File: src/rtl/jtag_mem_bridge_if.sv
// Request/response and memory-bus signal bundle between the JTAG TAP side and the bridge.
// The bridge uses the slave view; the TAP logic and the memory together use the master view.
interface jtag_mem_bridge_if;
    localparam int unsigned ADDR_W  = 32;
    localparam int unsigned DATA_W  = 32;
    localparam int unsigned LEVEL_W = 8;
    localparam int unsigned CODE_W  = 8;
    localparam int unsigned CNT_W   = 8;

    // Request side, one transfer per completed Update-DR
    logic               req_valid;
    logic               req_ready;
    logic               req_write;
    logic [ADDR_W-1:0]  req_addr;
    logic [DATA_W-1:0]  req_wdata;
    logic               debug_mode;
    logic [LEVEL_W-1:0] access_level;

    // Status returned to the TAP for the next Capture-DR
    logic               rsp_valid;
    logic [DATA_W-1:0]  rd_data;
    logic               error;
    logic [CODE_W-1:0]  error_code;
    logic [CNT_W-1:0]   err_count;

    // Single-beat on-chip memory bus
    logic               mem_req;
    logic               mem_we;
    logic [ADDR_W-1:0]  mem_addr;
    logic [DATA_W-1:0]  mem_wdata;
    logic               mem_ack;
    logic [DATA_W-1:0]  mem_rdata;

    modport master (
        output req_valid, req_write, req_addr, req_wdata, debug_mode, access_level,
        input  req_ready, rsp_valid, rd_data, error, error_code, err_count,
        input  mem_req, mem_we, mem_addr, mem_wdata,
        output mem_ack, mem_rdata
    );

    modport slave (
        input  req_valid, req_write, req_addr, req_wdata, debug_mode, access_level,
        output req_ready, rsp_valid, rd_data, error, error_code, err_count,
        output mem_req, mem_we, mem_addr, mem_wdata,
        input  mem_ack, mem_rdata
    );
endinterface

File: src/rtl/jtag_mem_bridge.sv
// JTAG memory-access engine: checks rights, range and alignment of a TAP request,
// runs one bus beat with timeout and holds read data / error status for Capture-DR.
module jtag_mem_bridge #(
    parameter logic [31:0] ADDR_LIMIT     = 32'h0010_0000,
    parameter logic [7:0]  RD_MIN_LEVEL   = 8'h40,
    parameter logic [7:0]  WR_MIN_LEVEL   = 8'h80,
    parameter int unsigned TIMEOUT_CYCLES = 255
) (
    input  logic              clk,
    input  logic              reset_n,
    jtag_mem_bridge_if.slave  bus
);
    localparam int unsigned ADDR_W  = 32;
    localparam int unsigned DATA_W  = 32;
    localparam int unsigned LEVEL_W = 8;
    localparam int unsigned CODE_W  = 8;
    localparam int unsigned CNT_W   = 8;
    localparam int unsigned TMO_W   = 8;

    localparam logic [CODE_W-1:0] CODE_NONE    = 8'h00;
    localparam logic [CODE_W-1:0] CODE_RANGE   = 8'h01;
    localparam logic [CODE_W-1:0] CODE_DENIED  = 8'h02;
    localparam logic [CODE_W-1:0] CODE_TIMEOUT = 8'h03;
    localparam logic [CODE_W-1:0] CODE_ALIGN   = 8'h04;

    localparam logic [CNT_W-1:0]  CNT_MAX  = 8'hFF;
    // Counter value seen in the last permitted BUS cycle
    localparam logic [TMO_W-1:0]  TMO_LAST = TMO_W'(TIMEOUT_CYCLES - 1);

    typedef enum logic [1:0] {
        IDLE,
        CHECK,
        BUS,
        RESP
    } state_t;

    state_t state;
    state_t state_nxt;

    // Captured request
    logic               req_wr_q;
    logic [ADDR_W-1:0]  req_addr_q;
    logic [DATA_W-1:0]  req_wdata_q;
    logic               req_dbg_q;
    logic [LEVEL_W-1:0] req_lvl_q;

    // Registered outputs
    logic               ready_q;
    logic               rsp_q;
    logic               mem_req_q;
    logic               mem_we_q;
    logic [DATA_W-1:0]  rd_q;
    logic               err_q;
    logic [CODE_W-1:0]  code_q;
    logic [CNT_W-1:0]   cnt_q;

    logic [TMO_W-1:0]   tmo_cnt;

    // Next-state decode
    logic               accept;
    logic               ack_hit;
    logic [CODE_W-1:0]  chk_code;
    logic [CODE_W-1:0]  code_nxt;
    logic [LEVEL_W-1:0] min_level;

    // Request screening in fixed priority: rights, then range, then alignment
    always_comb begin
        chk_code  = CODE_NONE;
        min_level = req_wr_q ? WR_MIN_LEVEL : RD_MIN_LEVEL;
        if (!req_dbg_q && (req_lvl_q < min_level)) begin
            chk_code = CODE_DENIED;
        end else if (req_addr_q >= ADDR_LIMIT) begin
            chk_code = CODE_RANGE;
        end else if (req_addr_q[1:0] != 2'b00) begin
            chk_code = CODE_ALIGN;
        end
    end

    // State transitions and status-code update
    always_comb begin
        state_nxt = state;
        code_nxt  = code_q;
        accept    = 1'b0;
        ack_hit   = 1'b0;
        case (state)
            IDLE: begin
                if (bus.req_valid) begin
                    accept    = 1'b1;
                    code_nxt  = CODE_NONE;
                    state_nxt = CHECK;
                end
            end
            CHECK: begin
                code_nxt  = chk_code;
                state_nxt = (chk_code != CODE_NONE) ? RESP : BUS;
            end
            BUS: begin
                // An ack in the final permitted cycle still completes the access
                if (bus.mem_ack) begin
                    ack_hit   = 1'b1;
                    state_nxt = RESP;
                end else if (tmo_cnt == TMO_LAST) begin
                    code_nxt  = CODE_TIMEOUT;
                    state_nxt = RESP;
                end
            end
            RESP: begin
                state_nxt = IDLE;
            end
            default: begin
                state_nxt = IDLE;
            end
        endcase
    end

    always_ff @(posedge clk) begin
        if (!reset_n) begin
            state <= IDLE;
        end else begin
            state <= state_nxt;
        end
    end

    // Request capture, bus strobes and held status
    always_ff @(posedge clk) begin
        if (!reset_n) begin
            req_wr_q    <= 1'b0;
            req_addr_q  <= '0;
            req_wdata_q <= '0;
            req_dbg_q   <= 1'b0;
            req_lvl_q   <= '0;
            ready_q     <= 1'b0;
            rsp_q       <= 1'b0;
            mem_req_q   <= 1'b0;
            mem_we_q    <= 1'b0;
            rd_q        <= '0;
            err_q       <= 1'b0;
            code_q      <= CODE_NONE;
            cnt_q       <= '0;
            tmo_cnt     <= '0;
        end else begin
            ready_q   <= (state_nxt == IDLE);
            rsp_q     <= (state_nxt == RESP);
            mem_req_q <= (state_nxt == BUS);
            mem_we_q  <= (state_nxt == BUS) && req_wr_q;
            code_q    <= code_nxt;

            if (accept) begin
                req_wr_q    <= bus.req_write;
                req_addr_q  <= bus.req_addr;
                req_wdata_q <= bus.req_wdata;
                req_dbg_q   <= bus.debug_mode;
                req_lvl_q   <= bus.access_level;
                err_q       <= 1'b0;
            end else if (state_nxt == RESP) begin
                err_q <= (code_nxt != CODE_NONE);
            end

            if ((state_nxt == RESP) && (code_nxt != CODE_NONE) && (cnt_q != CNT_MAX)) begin
                cnt_q <= cnt_q + CNT_W'(1);
            end

            if (state == BUS) begin
                tmo_cnt <= tmo_cnt + TMO_W'(1);
            end else begin
                tmo_cnt <= '0;
            end

            if (ack_hit && !req_wr_q) begin
                rd_q <= bus.mem_rdata;
            end
        end
    end

    assign bus.req_ready  = ready_q;
    assign bus.rsp_valid  = rsp_q;
    assign bus.rd_data    = rd_q;
    assign bus.error      = err_q;
    assign bus.error_code = code_q;
    assign bus.err_count  = cnt_q;
    assign bus.mem_req    = mem_req_q;
    assign bus.mem_we     = mem_we_q;
    assign bus.mem_addr   = req_addr_q;
    assign bus.mem_wdata  = req_wdata_q;

endmodule

File: src/flat_wrapper.sv
// flat-port wrapper written by rule: the top's interface ports become plain ports
module jtag_mem_bridge_flat 
#(
    parameter logic [31:0] ADDR_LIMIT     = 32'h0010_0000,
    parameter logic [7:0]  RD_MIN_LEVEL   = 8'h40,
    parameter logic [7:0]  WR_MIN_LEVEL   = 8'h80,
    parameter int unsigned TIMEOUT_CYCLES = 255
)
  (clk, reset_n, bus_req_valid, bus_req_write, bus_req_addr, bus_req_wdata, bus_debug_mode, bus_access_level, bus_req_ready, bus_rsp_valid, bus_rd_data, bus_error, bus_error_code, bus_err_count, bus_mem_req, bus_mem_we, bus_mem_addr, bus_mem_wdata, bus_mem_ack, bus_mem_rdata);
  jtag_mem_bridge_if bus_i ();
  input  logic clk;
  input  logic reset_n;
  input wire logic [$bits(bus_i.req_valid)-1:0] bus_req_valid;
  input wire logic [$bits(bus_i.req_write)-1:0] bus_req_write;
  input wire logic [$bits(bus_i.req_addr)-1:0] bus_req_addr;
  input wire logic [$bits(bus_i.req_wdata)-1:0] bus_req_wdata;
  input wire logic [$bits(bus_i.debug_mode)-1:0] bus_debug_mode;
  input wire logic [$bits(bus_i.access_level)-1:0] bus_access_level;
  output wire logic [$bits(bus_i.req_ready)-1:0] bus_req_ready;
  output wire logic [$bits(bus_i.rsp_valid)-1:0] bus_rsp_valid;
  output wire logic [$bits(bus_i.rd_data)-1:0] bus_rd_data;
  output wire logic [$bits(bus_i.error)-1:0] bus_error;
  output wire logic [$bits(bus_i.error_code)-1:0] bus_error_code;
  output wire logic [$bits(bus_i.err_count)-1:0] bus_err_count;
  output wire logic [$bits(bus_i.mem_req)-1:0] bus_mem_req;
  output wire logic [$bits(bus_i.mem_we)-1:0] bus_mem_we;
  output wire logic [$bits(bus_i.mem_addr)-1:0] bus_mem_addr;
  output wire logic [$bits(bus_i.mem_wdata)-1:0] bus_mem_wdata;
  input wire logic [$bits(bus_i.mem_ack)-1:0] bus_mem_ack;
  input wire logic [$bits(bus_i.mem_rdata)-1:0] bus_mem_rdata;
  assign bus_i.req_valid = bus_req_valid;
  assign bus_i.req_write = bus_req_write;
  assign bus_i.req_addr = bus_req_addr;
  assign bus_i.req_wdata = bus_req_wdata;
  assign bus_i.debug_mode = bus_debug_mode;
  assign bus_i.access_level = bus_access_level;
  assign bus_req_ready = bus_i.req_ready;
  assign bus_rsp_valid = bus_i.rsp_valid;
  assign bus_rd_data = bus_i.rd_data;
  assign bus_error = bus_i.error;
  assign bus_error_code = bus_i.error_code;
  assign bus_err_count = bus_i.err_count;
  assign bus_mem_req = bus_i.mem_req;
  assign bus_mem_we = bus_i.mem_we;
  assign bus_mem_addr = bus_i.mem_addr;
  assign bus_mem_wdata = bus_i.mem_wdata;
  assign bus_i.mem_ack = bus_mem_ack;
  assign bus_i.mem_rdata = bus_mem_rdata;
  jtag_mem_bridge #(.ADDR_LIMIT(ADDR_LIMIT), .RD_MIN_LEVEL(RD_MIN_LEVEL), .WR_MIN_LEVEL(WR_MIN_LEVEL), .TIMEOUT_CYCLES(TIMEOUT_CYCLES)) u_core (.clk(clk), .reset_n(reset_n), .bus(bus_i));
endmodule
File: config.mk
export PLATFORM = ihp-sg13g2
export DESIGN_NAME = jtag_mem_bridge_flat
export DESIGN_NICKNAME = d
export VERILOG_FILES = /design/src/rtl/jtag_mem_bridge_if.sv /design/src/rtl/jtag_mem_bridge.sv /design/src/flat_wrapper.sv
export SDC_FILE = /design/constraint.sdc
export NUM_CORES = 1
export LEC_CHECK = 0
export ABC_AREA = 1
export BUFFER_PORTS_ARGS = -buffer_cell sg13g2_buf_2
export CAP_MARGIN = 25
export CELL_PAD_IN_SITES_DETAIL_PLACEMENT = 1
export CELL_PAD_IN_SITES_GLOBAL_PLACEMENT = 1
export CORE_MARGIN = 24
export CORE_UTILIZATION = 36
export CTS_BUF_LIST = sg13g2_buf_2
export DETAILED_ROUTE_END_ITERATION = 6
export PLACE_DENSITY = 0.77
export SLEW_MARGIN = 10
export SYNTH_ARGS = -nofsm -noshare
export SYNTH_HDL_FRONTEND = slang
export SYNTH_SLANG_ARGS = --single-unit
File: constraint.sdc
create_clock -name clk -period 1.1 [get_ports clk]
set_input_delay 0.055 -clock clk [delete_from_list [all_inputs] [get_ports clk]]
set_output_delay 0.055 -clock clk [all_outputs]
set_load 0.03 [all_outputs]
# ---- Word level (Yosys, flattened, before mapping)
# Cells that the tools add are included.
dict set report classes {
  add_sub_neg 2
  n_lt_le_gt_ge 2
  eq_ne 7
  mux 17
  n_bitwise 1
  n_reduce_logical 14
}
# operator count
set op_table {}
lappend op_table {{$mux 8} 6}
lappend op_table {{$ge 32x21->1 const B} 1}
lappend op_table {{$pmux 8 s3} 1}
lappend op_table {{$add 8x1->8 const B} 2}
lappend op_table {{$reduce_bool 8->1} 2}
lappend op_table {{$eq 2x2->1 const B} 4}
lappend op_table {{$eq 8x8->1 const B} 1}
lappend op_table {{$lt 8x8->1} 1}
lappend op_table {{$ne 8x8->1 const B} 1}
lappend op_table {{$pmux 2 s4} 1}
lappend op_table {{$mux 2} 3}
lappend op_table {{$logic_and 1x1->1} 5}
lappend op_table {{$mux 1} 5}
lappend op_table {{$logic_not 2->1} 2}
lappend op_table {{$mux 3} 1}
lappend op_table {{$eq 2x1->1 const B} 1}
lappend op_table {{$logic_not 1->1} 2}
lappend op_table {{$reduce_and 2->1} 1}
lappend op_table {{$reduce_bool 2->1} 1}
lappend op_table {{$reduce_or 2->1} 1}
lappend op_table {{$not 1->1} 1}
dict set report word_totals {
  reg_bits 137
  inputBits 110
  out_inout_bits 117
  wordCells 58
}

# ---- Logic depth before layout (Yosys ltp)
# Gate-level depths: netlist of run 1.
dict set report depth {
  depth_word 10
  ltp_mapped 13
  mapped_depth_nobuf 12
}

# ---- Least setup slack after synthesis of run 1
# OpenSTA, ideal clock, no wires.
dict set report synth_path {
  kind {flip-flop to flip-flop}
  from {reg u_core.req_addr_q[25], in the netlist u_core.bus.mem_addr[25]}
  to {reg u_core.cnt_q[2], in the netlist u_core.bus.err_count[2]}
  t_arrival_ns 1.085
  t_required_ns 0.981
  slack_ns -0.104
  stages_incl_launch_ff 13
  path_buffers 1
  period_less_slack_ns 1.204
  cell_sequence {dfrbpq_1 > nor2_1 > nand2_1 > nor2_2 > nand2b_1 > nand2b_1 > nand2_1 > nor2_1 > nand3_1 > buf_8 > nand3_1 > nand2_1 > nor2_2}
}
dict set report synth_via {
  elab_chain_cells 9
}
# element line
set synth_lines {}
lappend synth_lines {{start: declaration} jtag_mem_bridge.sv:42} ;# logic [ADDR_W-1:0] req_addr_q;
lappend synth_lines {{start signal: assignment} jtag_mem_bridge.sv:150} ;# req_addr_q <= bus.req_addr;
lappend synth_lines {{$ge 32x21->1 (*)} jtag_mem_bridge.sv:72} ;# end else if (req_addr_q >= ADDR_LIMIT) begin
lappend synth_lines {{$mux 8 (*)} jtag_mem_bridge.sv:72}
lappend synth_lines {{$mux 8 (*)} jtag_mem_bridge.sv:70} ;# if (!req_dbg_q && (req_lvl_q < min_level)) begin
lappend synth_lines {{$reduce_bool 8->1} jtag_mem_bridge.sv:95} ;# state_nxt = (chk_code != CODE_NONE) ? RESP : BUS;
lappend synth_lines {{$mux 1} jtag_mem_bridge.sv:95}
lappend synth_lines {{$pmux 2 s4} jtag_mem_bridge.sv:85} ;# case (state)
lappend synth_lines {{$eq 2x2->1} jtag_mem_bridge.sv:159} ;# if ((state_nxt == RESP) && (code_nxt != CODE_NONE) && (cnt_q != CNT_MAX)) begin
lappend synth_lines {{$logic_and 1x1->1 (*) (2 in series)} jtag_mem_bridge.sv:159}
lappend synth_lines {{end signal: assignment} jtag_mem_bridge.sv:160} ;# cnt_q <= cnt_q + CNT_W'(1);
lappend synth_lines {{end: declaration} jtag_mem_bridge.sv:55} ;# logic [CNT_W-1:0] cnt_q;
# Every way passes the cells marked *; elsewhere a longest branch is shown, timed or not.
# A chain may end at the register's enable or synchronous reset.

# ---- Final worst setup path of run 1
dict set report layout_path {
  from {reg u_core.req_addr_q[25], in the netlist u_core.bus.mem_addr[25]}
  to {reg u_core.cnt_q[4], in the netlist u_core.bus.err_count[4]}
}
# Same word-level chain as after synthesis.

==> results of run 1 <==
-- placed cells by master, fill, tap and decap left out, types with 3 or more instances in the layout --
cell | Yosys | routed
nor3_2 | 1 | 3
nand2_2 | 5 | 47
nor2_2 | 7 | 15
tiehi | 1 | 131
buf_1 | 24 | 91
nor2b_2 | 3 | 7
dfrbpq_2 | 0 | 18
nand3_1 | 10 | 10
nand2b_1 | 4 | 4
a21oi_2 | 1 | 12
inv_1 | 119 | 120
buf_8 | 2 | 20
buf_16 | 0 | 21
dlygate4sd3_1 | 0 | 103
nor3_1 | 13 | 11
inv_2 | 1 | 3
dfrbpq_1 | 131 | 113
nor2_1 | 31 | 23
o21ai_1 | 102 | 102
nand2_1 | 105 | 63
a21oi_1 | 44 | 33
buf_2 | 4 | 289
-- worst max-delay path, stage by stage (launching register included) --
cell and delay [ns]:
dfrbpq_2 0.22, nor2_2 0.06, nand2_2 0.06, nor2_2 0.08, nand2b_1 0.10, nand2b_1 0.08, nand2_1 0.07, nor2_1 0.06
nand3_1 0.10, buf_2 0.14, buf_2 0.09, a21oi_2 0.06, nor2_1 0.04
-- worst max path at each step --
stage                     slack (ns)                                 start                              endpoint  cells past startpoint
after floorplan                -0.03  u_core.bus.mem_addr[20]$_SDFFE_PN0P_  u_core.bus.err_count[2]$_SDFFE_PN0P_                     12
after global placement         -0.08          u_core.tmo_cnt[5]$_SDFF_PN0_  u_core.bus.err_count[5]$_SDFFE_PN0P_                     11
after detailed placement       -0.16            u_core.state[0]$_SDFF_PN0_  u_core.bus.err_count[2]$_SDFFE_PN0P_                     10
after CTS                      -0.14            u_core.state[1]$_SDFF_PN0_  u_core.bus.err_count[2]$_SDFFE_PN0P_                     11
after global routing           -0.34  u_core.bus.mem_addr[23]$_SDFFE_PN0P_  u_core.bus.err_count[2]$_SDFFE_PN0P_                     12
final                          -0.20  u_core.bus.mem_addr[25]$_SDFFE_PN0P_  u_core.bus.err_count[4]$_SDFFE_PN0P_                     12
-- flip-flops by register name, summed over array words and instances (netlist names) --
register	cells
u_core.tmo_cnt	8
u_core.bus.error	1
u_core.req_lvl_q	2
u_core.state	2
u_core.bus.req_ready	1
u_core.bus.mem_we	1
u_core.bus.rd_data	32
u_core.req_wr_q	1
u_core.bus.mem_req	1
u_core.bus.err_count	8
u_core.req_dbg_q	1
u_core.bus.mem_addr	32
u_core.bus.rsp_valid	1
u_core.bus.error_code	8
u_core.bus.mem_wdata	32
-- routing by layer --
layer	part of all wire [%]	vias up	GRT usage [%]
Metal5	0	-	0
Metal4	3.9	0	0.333
Metal3	38	143	13.5
Metal2	58	3027	26.3
Metal1	-	3158	-
-- timing repair --
action / in CTS / in global routing
hold buffers: 102 / 1
gates resized for setup: 39 / 113
endpoints found under the setup margin: 80 / 122
endpoints found under the hold margin: 105 / 19
pin swaps: 20 / 26
setup buffers: 19 / 26
-- cell type report --
class                   instances  area (sq um)  share of cell area, %
tie cells                     131           951                   5.39
flip-flops and latches        131          6450                   36.5
inverters                     122           680                   3.85
clock buffers                  52           472                   2.67
clock inverters                 3          16.3                 0.0925
multi-input cells             338          3150                   17.9
repair buffers                473          5930                   33.6
-- metrics by stage --
step                setup TNS [ns]  cell area (sq um)  power, mW  std cells
floorplan                  -0.0972              11300       9.38        752
global placement             -1.27              14000       10.7       1051
detailed placement           -3.10              14000       10.8       1051
CTS                          -3.28              16500       13.4       1227
global route                 -8.46              17700       15.0       1250
finish                       -2.65              17700       14.4       1250
-- where the power goes --
group	total, mW	switching, mW	internal, mW
Clock	2.28	1.35	0.936
Combinational	4.37	2.33	2.04
Sequential	7.73	0.310	7.42
-- logic make-up after synthesis --
| family | after synthesis | synth area share [%] |
|---|---|---|
| buf+inv | 152 | 9.12 |
| other cells | 1 | 0.0709 |
| xor+xnor | 2 | 0.283 |
| compound gates | 147 | 13.1 |
| flops | 131 | 62.7 |
| simple gates | 189 | 14.8 |
==> metrics.txt, run 1 <==
status finished, violations left; violated checks fanout limit, setup timing; CTS H-Tree Depth 5; Area Growth Syn to Fin 72.4%; main area contributors after synthesis dfrbpq_1 (63%), o21ai_1 (9.0%), nand2_1 (7.4%); share of cells above drive strength 1 35.0%; cts bufs inserted 49; leakage 610 nW; final hold violation count 0; Antenna Nets Post-Route 0; IO Count 227; fin crit period 1.30 ns; HP Start bus_mem_ack; Clock Skew 0.0435 ns; Root Buffer Master buf_2; Power per Cell Area 815 nW/um^2; Worst Max-Slew Pin Slew 0.273 ns; Yosys top cell by area dfrbpq_1; Nets 1,356; first-pass GRT wire length 51.0 mm; CP Capture Type flop; initial antenna violation count 0; Initial Utilization 37.4%; Mapped Area 10,200 sq um; Slew Viols, Final 0; Hold EP u_core.bus.error_code[1]$_SDFF_PN0_; synth warn 1; top-count cell post-synth dfrbpq_1; #FFs+latches synth 131; site row count 43; share of the synthesized area in the top cell type 62.7%; hold depth 7; final wirelength 37.6 mm; final core utilization 64.5%; Mapped Avg Cell Area 16.5 sq um; Mapped Cells 622; GRT Util Overall 9.66%; Initial DRT Pass Iterations 4; Final GP Congestion 0.572; unrepaired setup endpoints after global routing yes; Metal3 wire length 14.3 mm; Synth cell types 26; CTS sink count 131; Residual DRC 0; crit start category flop; Max Freq 0.767 GHz; Skew-Pair Late Insertion Delay 0.46 ns; Seq/Total Area, Yosys 62.7%; Max-Cap Viols 0; CTS tree done; Top FF cell, synth dfrbpq_1; Via-to-Cell Ratio 5.06; Worst Hold Class in2reg; Final HPWL DP 22.3 mm; vias in the first global route 6,512; synth cell count leaders dfrbpq_1 (131), inv_1 (119), nand2_1 (105), o21ai_1 (102), a21oi_1 (44); max-fanout violation count 1; R2R setup slack -0.20 ns; overall die height 217 um; CTS max path bufs 3; number of antenna diodes 0; Die ar. 46,900 sq um; total gr overflow 0; Critical Path AT 1.62 ns; Peak VDD IR 8.29 mV; pre-CTS WS -0.162 ns; largest net degree at the start of global routing 17; critical path class reg2reg; final worst setup slack -0.203 ns; core footprint 27,400 sq um; r2r startpoint u_core.bus.mem_addr[25]$_SDFFE_PN0P_; Metal2 WL 21.8 mm; R2R cell count 12; worst-path fanout max 6; Slew headroom 89.1%; Worst-path clk slew 0.07 ns; Metal4 WL 1.46 mm; Fill cells 1,815; fin crit share 118%; Port-buffer cells 220; initial detailed-routing violation count 314; r2r endpoint u_core.bus.err_count[4]$_SDFFE_PN0P_; required time of the critical path 1.42 ns; Setup-failing EPs final 41; Horiz. Die Dim 217 um; Tap Count 0; Hold WS 0.100 ns; post-DR wirelength/cell 30.0 um; via count 6,328
Note: power is estimated with default switching activity, not from simulation.
==> inputs of run 2 (changes only) <==
==> constraint.sdc (replaced) <==
create_clock -name clk -period 1.1 [get_ports clk]
set_input_delay 0.22 -clock clk [delete_from_list [all_inputs] [get_ports clk]]
set_output_delay 0.22 -clock clk [all_outputs]
set_load 0.03 [all_outputs]
==> metrics.txt, run 2 (synthesis results as in run 1) <==
GRT Util Overall 9.51% (-0.15 points); CTS tree done; Skew-Pair Late Insertion Delay 0.46 ns (about the same); fin crit period 1.32 ns (+0.0163 ns); initial antenna violation count 0 (unchanged); Final GP Congestion 0.580 (+1.4%); largest net degree at the start of global routing 17 (unchanged); final wirelength 39.9 mm (+6.1%); Int Power 10.7 mW (+2.9%); Setup-failing EPs final 46 (+12%); Via-to-Cell Ratio 5.20 (+2.7%); total power 14.7 mW (+2.4%); fin crit share 120% (+1.5 points); Initial DRT Pass Iterations 4 (unchanged); vias in the first global route 6,354 (-2.4%); Worst-path clk slew 0.06 ns (about the same); Initial Utilization 37.4% (unchanged); post-place instance area 14,100 sq um (+1.1%); CP Capture Type flop; via count 6,423 (+1.5%); Peak VDD IR 15.1 mV (+83%); critical path class reg2reg; cts bufs inserted 49 (unchanged); Critical Path AT 1.64 ns (+0.02 ns); post-route design area 18,100 sq um (+2.6%); post-DR wirelength/cell 32.3 um (+7.3%); Psw 4.03 mW (+1.0%); Antenna Nets Post-Route 0 (unchanged); status finished, violations left; pre-CTS WS -0.294 ns (-0.133 ns); Residual DRC 0 (unchanged); portion of total power attributed to the clock network 15.1% (-0.8 points); switch share 27.3% (-0.36 points); Root Buffer Master buf_2; Worst Hold Class in2reg; Final HPWL DP 22.6 mm (+1.7%); Port-buffer cells 220 (unchanged); Power per Cell Area 813 nW/um^2 (-0.24%); Flop pwr share 52.9% (-0.8 points); IO Count 227 (unchanged); site row count 43 (unchanged); Tap Count 0 (unchanged); Area Growth Syn to Fin 76.9%; Nets 1,343 (-0.96%); final hold violation count 0 (unchanged); Die ar. 46,900 sq um (unchanged); Setup TNS -6.22 ns (-3.58 ns); most common cell after layout, fill and taps aside buf_2; final worst setup slack -0.220 ns (-0.0163 ns); Clock Skew 0.0322 ns (-0.0113 ns); Max-Cap Viols 0 (unchanged); total gr overflow 0 (unchanged); Comb pwr share 32.0% (+1.6 points); violated checks fanout limit, setup timing; number of antenna diodes 0 (unchanged); worst-path fanout max 6 (unchanged); unrepaired setup endpoints after global routing yes; Slew headroom 91.0% (+1.9 points); commonest non-fill, non-tap cells in the layout buf_2 (250), tiehi (131), inv_1 (120), o21ai_1 (102), dlygate4sd3_1 (100); crit start category flop; Slew Viols, Final 0 (unchanged); first-pass GRT wire length 50.0 mm (-1.8%); overall die height 217 um (unchanged); leakage 607 nW (-0.38%); CTS H-Tree Depth 5 (unchanged); CTS sink count 131 (unchanged); initial detailed-routing violation count 387 (+23%); Horiz. Die Dim 217 um (unchanged); required time of the critical path 1.42 ns (about the same); CTS max path bufs 3 (unchanged); max-fanout violation count 1 (unchanged); Max Freq 0.758 GHz (-1.2%); share of cells above drive strength 1 36.2% (+1.1 points); Worst Max-Slew Pin Slew 0.225 ns (-0.0474 ns); core footprint 27,400 sq um (unchanged)
[run 2: cell types whose count changed in the layout (fill, tap and decap cells not counted), moves of 25 or more]
| cell | delta |
|---|---|
| buf_1 | -25 |
| buf_2 | -39 |
| buf_4 | +27 |
| dfrbpq_1 | -28 |
| dfrbpq_2 | +28 |
| nand2_1 | +29 |
| nand2_2 | -29 |
[run 2: layout make-up]
| type | instances | area (sq um) |
|---|---|---|
| Clock buffer | 51 | 463 |
| Clock inverter | 3 | 16.3 |
| Fill cell | 1769 | 9270 |
| Inverter | 122 | 691 |
| Multi-Input combinational cell | 338 | 3020 |
| Sequential cell | 131 | 6500 |
| Tie cell | 131 | 951 |
| Timing Repair Buffer | 460 | 6470 |
[run 2: timing repair]
item                                    CTS  global route
hold buffers                            100             0
pin swaps                                 5            30
endpoints found under the setup margin  104           147
setup buffers                             6            28
resized for setup                        17           202
endpoints found under the hold margin   100             0
[run 2: worst max-delay path, cell delays in order, from the launching register on]
cell,delay (ns)
dfrbpq_2,0.22
nor2_2,0.06
nand2_2,0.06
nor2_2,0.10
nand2b_2,0.07
nand2b_1,0.06
nand2_1,0.06
nor2_1,0.07
nand3_1,0.15
buf_2,0.15
nand3_1,0.06
nand2_1,0.07
nor2_2,0.05
[run 2: final timing paths]
check	start	end	slack [ns]	depth (start not counted)
max	u_core.bus.mem_addr[23]$_SDFFE_PN0P_	u_core.bus.err_count[2]$_SDFFE_PN0P_	-0.22	12
min	bus_req_valid	u_core.state[0]$_SDFF_PN0_	0.07	5
max reg2reg	u_core.bus.mem_addr[23]$_SDFFE_PN0P_	u_core.bus.err_count[2]$_SDFFE_PN0P_	-0.22	12
min reg2reg	u_core.bus.rd_data[4]$_SDFFE_PN0P_	u_core.bus.rd_data[4]$_SDFFE_PN0P_	0.29	2
[run 2: through the flow]
step	cells	hold slack [ns]	util [%]
2_1_floorplan	752	0.254	-
3_3_place_gp	1051	0.274	51.5
3_5_place_dp	1052	0.278	51.5
4_1_cts	1211	0.0248	59.7
5_1_grt	1236	-0.000772	66.1
6_report	1236	0.0702	66.1
[run 2: per-layer routing]
layer   track usage [%]  vias to the layer above  part of all wire [%]  routed length, um
Metal5                0                        -                     0                  0
Metal4            0.148                        0                   3.4               1360
Metal3             13.4                      179                    38              15000
Metal2             25.9                     3118                    59              23500
Metal1                -                     3126                     -                  -
[run 2: power by group through the flow]
stage                     clock network [mW]  registers (mW)  logic (mW)
final                                   2.23            7.80        4.71
after global routing                    2.47            7.82        4.99
after CTS                               2.17            7.69        3.49
after detailed placement                   0            7.79        3.08
after global placement                     0            7.76        3.03
after floorplan                            0            8.35        1.03
==> inputs of run 3 (changes only) <==
--- a/config.mk
+++ b/config.mk
@@ -15,6 +15,7 @@
 export CTS_BUF_LIST = sg13g2_buf_2
 export DETAILED_ROUTE_END_ITERATION = 6
 export PLACE_DENSITY = 0.77
+export REMOVE_ABC_BUFFERS = 1
 export SLEW_MARGIN = 10
 export SYNTH_ARGS = -nofsm -noshare
 export SYNTH_HDL_FRONTEND = slang
==> metrics.txt, run 3 (synthesis results as in run 1) <==
status finished, violations left; violated checks fanout limit, setup timing; largest net degree at the start of global routing 17 (unchanged); Root Buffer Master buf_2; R2R setup slack -0.35 ns (-0.13 ns); CTS sink count 131 (unchanged); initial detailed-routing violation count 427 (+10%); Final HPWL DP 22.8 mm (+0.57%); Final GP Congestion 0.578 (-0.45%); site row count 43 (unchanged); Peak VDD IR 11.2 mV (-26%); Max-Cap Viols 0 (unchanged); Slew Viols, Final 0 (unchanged); Clock Skew 0.0198 ns (-0.0124 ns); Flop pwr share 52.9% (about the same); Metal4 WL 1.67 mm (+23%); Tap Count 0 (unchanged); post-DR wirelength/cell 32.2 um (-0.21%); cts bufs inserted 49 (unchanged); Via-to-Cell Ratio 5.27 (+1.5%); most common cell after layout, fill and taps aside buf_2; required time of the critical path 1.42 ns (about the same); fin crit period 1.45 ns (+0.128 ns); leakage 613 nW (+0.95%); via count 6,577 (+2.4%); switch share 28.2% (+0.84 points); Port-buffer cells 220 (unchanged); Int Power 10.5 mW (-1.6%); Residual DRC 0 (unchanged); fin crit share 132% (+12 points); CP Capture Type flop; Initial Utilization 37.4% (unchanged); Metal3 wire length 15.0 mm (about the same); Power per Cell Area 827 nW/um^2 (+1.7%); Worst Hold Class in2reg; Nets 1,356 (+0.97%); initial antenna violation count 0 (unchanged); pre-CTS WS -0.225 ns (+0.0694 ns); critical path class reg2reg; IO Count 227 (unchanged); Slew headroom 89.4% (-1.6 points); Worst Max-Slew Pin Slew 0.265 ns (+0.0393 ns); vias in the first global route 6,861 (+8.0%); Fill cells 1,802 (+1.9%); final worst setup slack -0.347 ns (-0.128 ns); number of antenna diodes 0 (unchanged); Critical Path AT 1.77 ns (+0.13 ns); Horiz. Die Dim 217 um (unchanged); first-pass GRT wire length 54.1 mm (+8.2%); Skew-Pair Late Insertion Delay 0.45 ns (about the same); CTS tree done; core footprint 27,400 sq um (unchanged); Worst-path clk slew 0.06 ns (about the same); Initial DRT Pass Iterations 5 (+1); Setup-failing EPs final 46 (unchanged); Area Growth Syn to Fin 73.1%; unrepaired setup endpoints after global routing yes; GRT Util Overall 10.3% (+0.77 points); CTS max path bufs 3 (unchanged); max-fanout violation count 1 (unchanged); total gr overflow 0 (unchanged); Metal2 WL 23.5 mm (about the same); commonest non-fill, non-tap cells in the layout buf_2 (262), tiehi (131), inv_1 (117), dfrbpq_1 (103), o21ai_1 (102); Psw 4.13 mW (+2.6%); crit start category flop; final hold violation count 0 (unchanged); Die ar. 46,900 sq um (unchanged); Antenna Nets Post-Route 0 (unchanged); portion of total power attributed to the clock network 15.1% (about the same); Max Freq 0.691 GHz (-8.8%); worst-path fanout max 8 (+2); overall die height 217 um (unchanged); CTS H-Tree Depth 5 (unchanged); share of cells above drive strength 1 35.4% (-0.80 points); final wirelength 40.1 mm (+0.68%); Comb pwr share 32.1% (about the same); Hold WS 0.0517 ns (-0.0185 ns)
run 3: timing repair:
item	4_1_cts	5_1_grt
endpoints found under the hold margin	98	1
gates resized for setup	73	143
hold buffers	98	1
setup buffers	27	23
setup endpoints to repair	81	129
pin swaps	29	36
run 3: power groups by stage:
stage	combinational [mW]	clock, mW	sequential, mW
after floorplan	0.907	0	8.32
after global placement	3.02	0	7.72
after detailed placement	3.07	0	7.75
after CTS	3.87	2.14	7.66
after global routing	4.98	2.45	7.78
final	4.70	2.21	7.75
run 3: final cells by class:
| type | count | area (sq um) | share of cell area [%] |
|---|---|---|---|
| repair buffers | 473 | 6050 | 34.2 |
| multi-input cells | 338 | 3100 | 17.5 |
| inverters | 122 | 697 | 3.93 |
| tie cells | 131 | 951 | 5.36 |
| clock buffers | 49 | 445 | 2.51 |
| flip-flops and latches | 131 | 6470 | 36.5 |
| clock inverters | 3 | 16.3 | 0.0921 |
run 3: per-layer routing:
layer	track usage (%)	up-vias	part of all wire, %
Metal5	0	-	0
Metal4	0.767	0	4.1
Metal3	14.2	210	37
Metal2	27.8	3215	59
Metal1	-	3152	-
run 3: metrics by stage:
stage                     area, sq um  power, mW  util [%]  setup TNS [ns]  cells
after floorplan                 10900       9.23         -          -85.67    722
after global placement          14000       10.7      51.2           -8.00   1057
after detailed placement        14000       10.8      51.2          -10.06   1059
after CTS                       16700       13.7      61.2           -2.69   1235
after global routing            17700       15.2      64.7          -11.43   1247
final                           17700       14.7      64.7           -7.68   1247
run 3: final timing paths:
| kind | end | from | depth (start not counted) |
|---|---|---|---|
| worst max-delay path | u_core.bus.err_count[3]$_SDFFE_PN0P_ | u_core.bus.mem_addr[25]$_SDFFE_PN0P_ | 13 |
| worst min-delay path | u_core.bus.rd_data[31]$_SDFFE_PN0P_ | bus_mem_rdata[31] | 3 |
| worst max register to register | u_core.bus.err_count[3]$_SDFFE_PN0P_ | u_core.bus.mem_addr[25]$_SDFFE_PN0P_ | 13 |
| worst min register to register | u_core.bus.mem_addr[14]$_SDFFE_PN0P_ | u_core.bus.mem_addr[14]$_SDFFE_PN0P_ | 2 |
run 3: critical path, cell delays in order, from the launching register on:
cell and delay, ns:
dfrbpq_2 0.21, nor2_2 0.07, nand2_2 0.07, nor2_2 0.09
nand2b_1 0.11, nand2b_1 0.09, nand2_1 0.09, nor2_1 0.10
nand3_1 0.14, buf_8 0.12, buf_2 0.08, nand2_2 0.04
nand2_2 0.07, a21oi_2 0.06
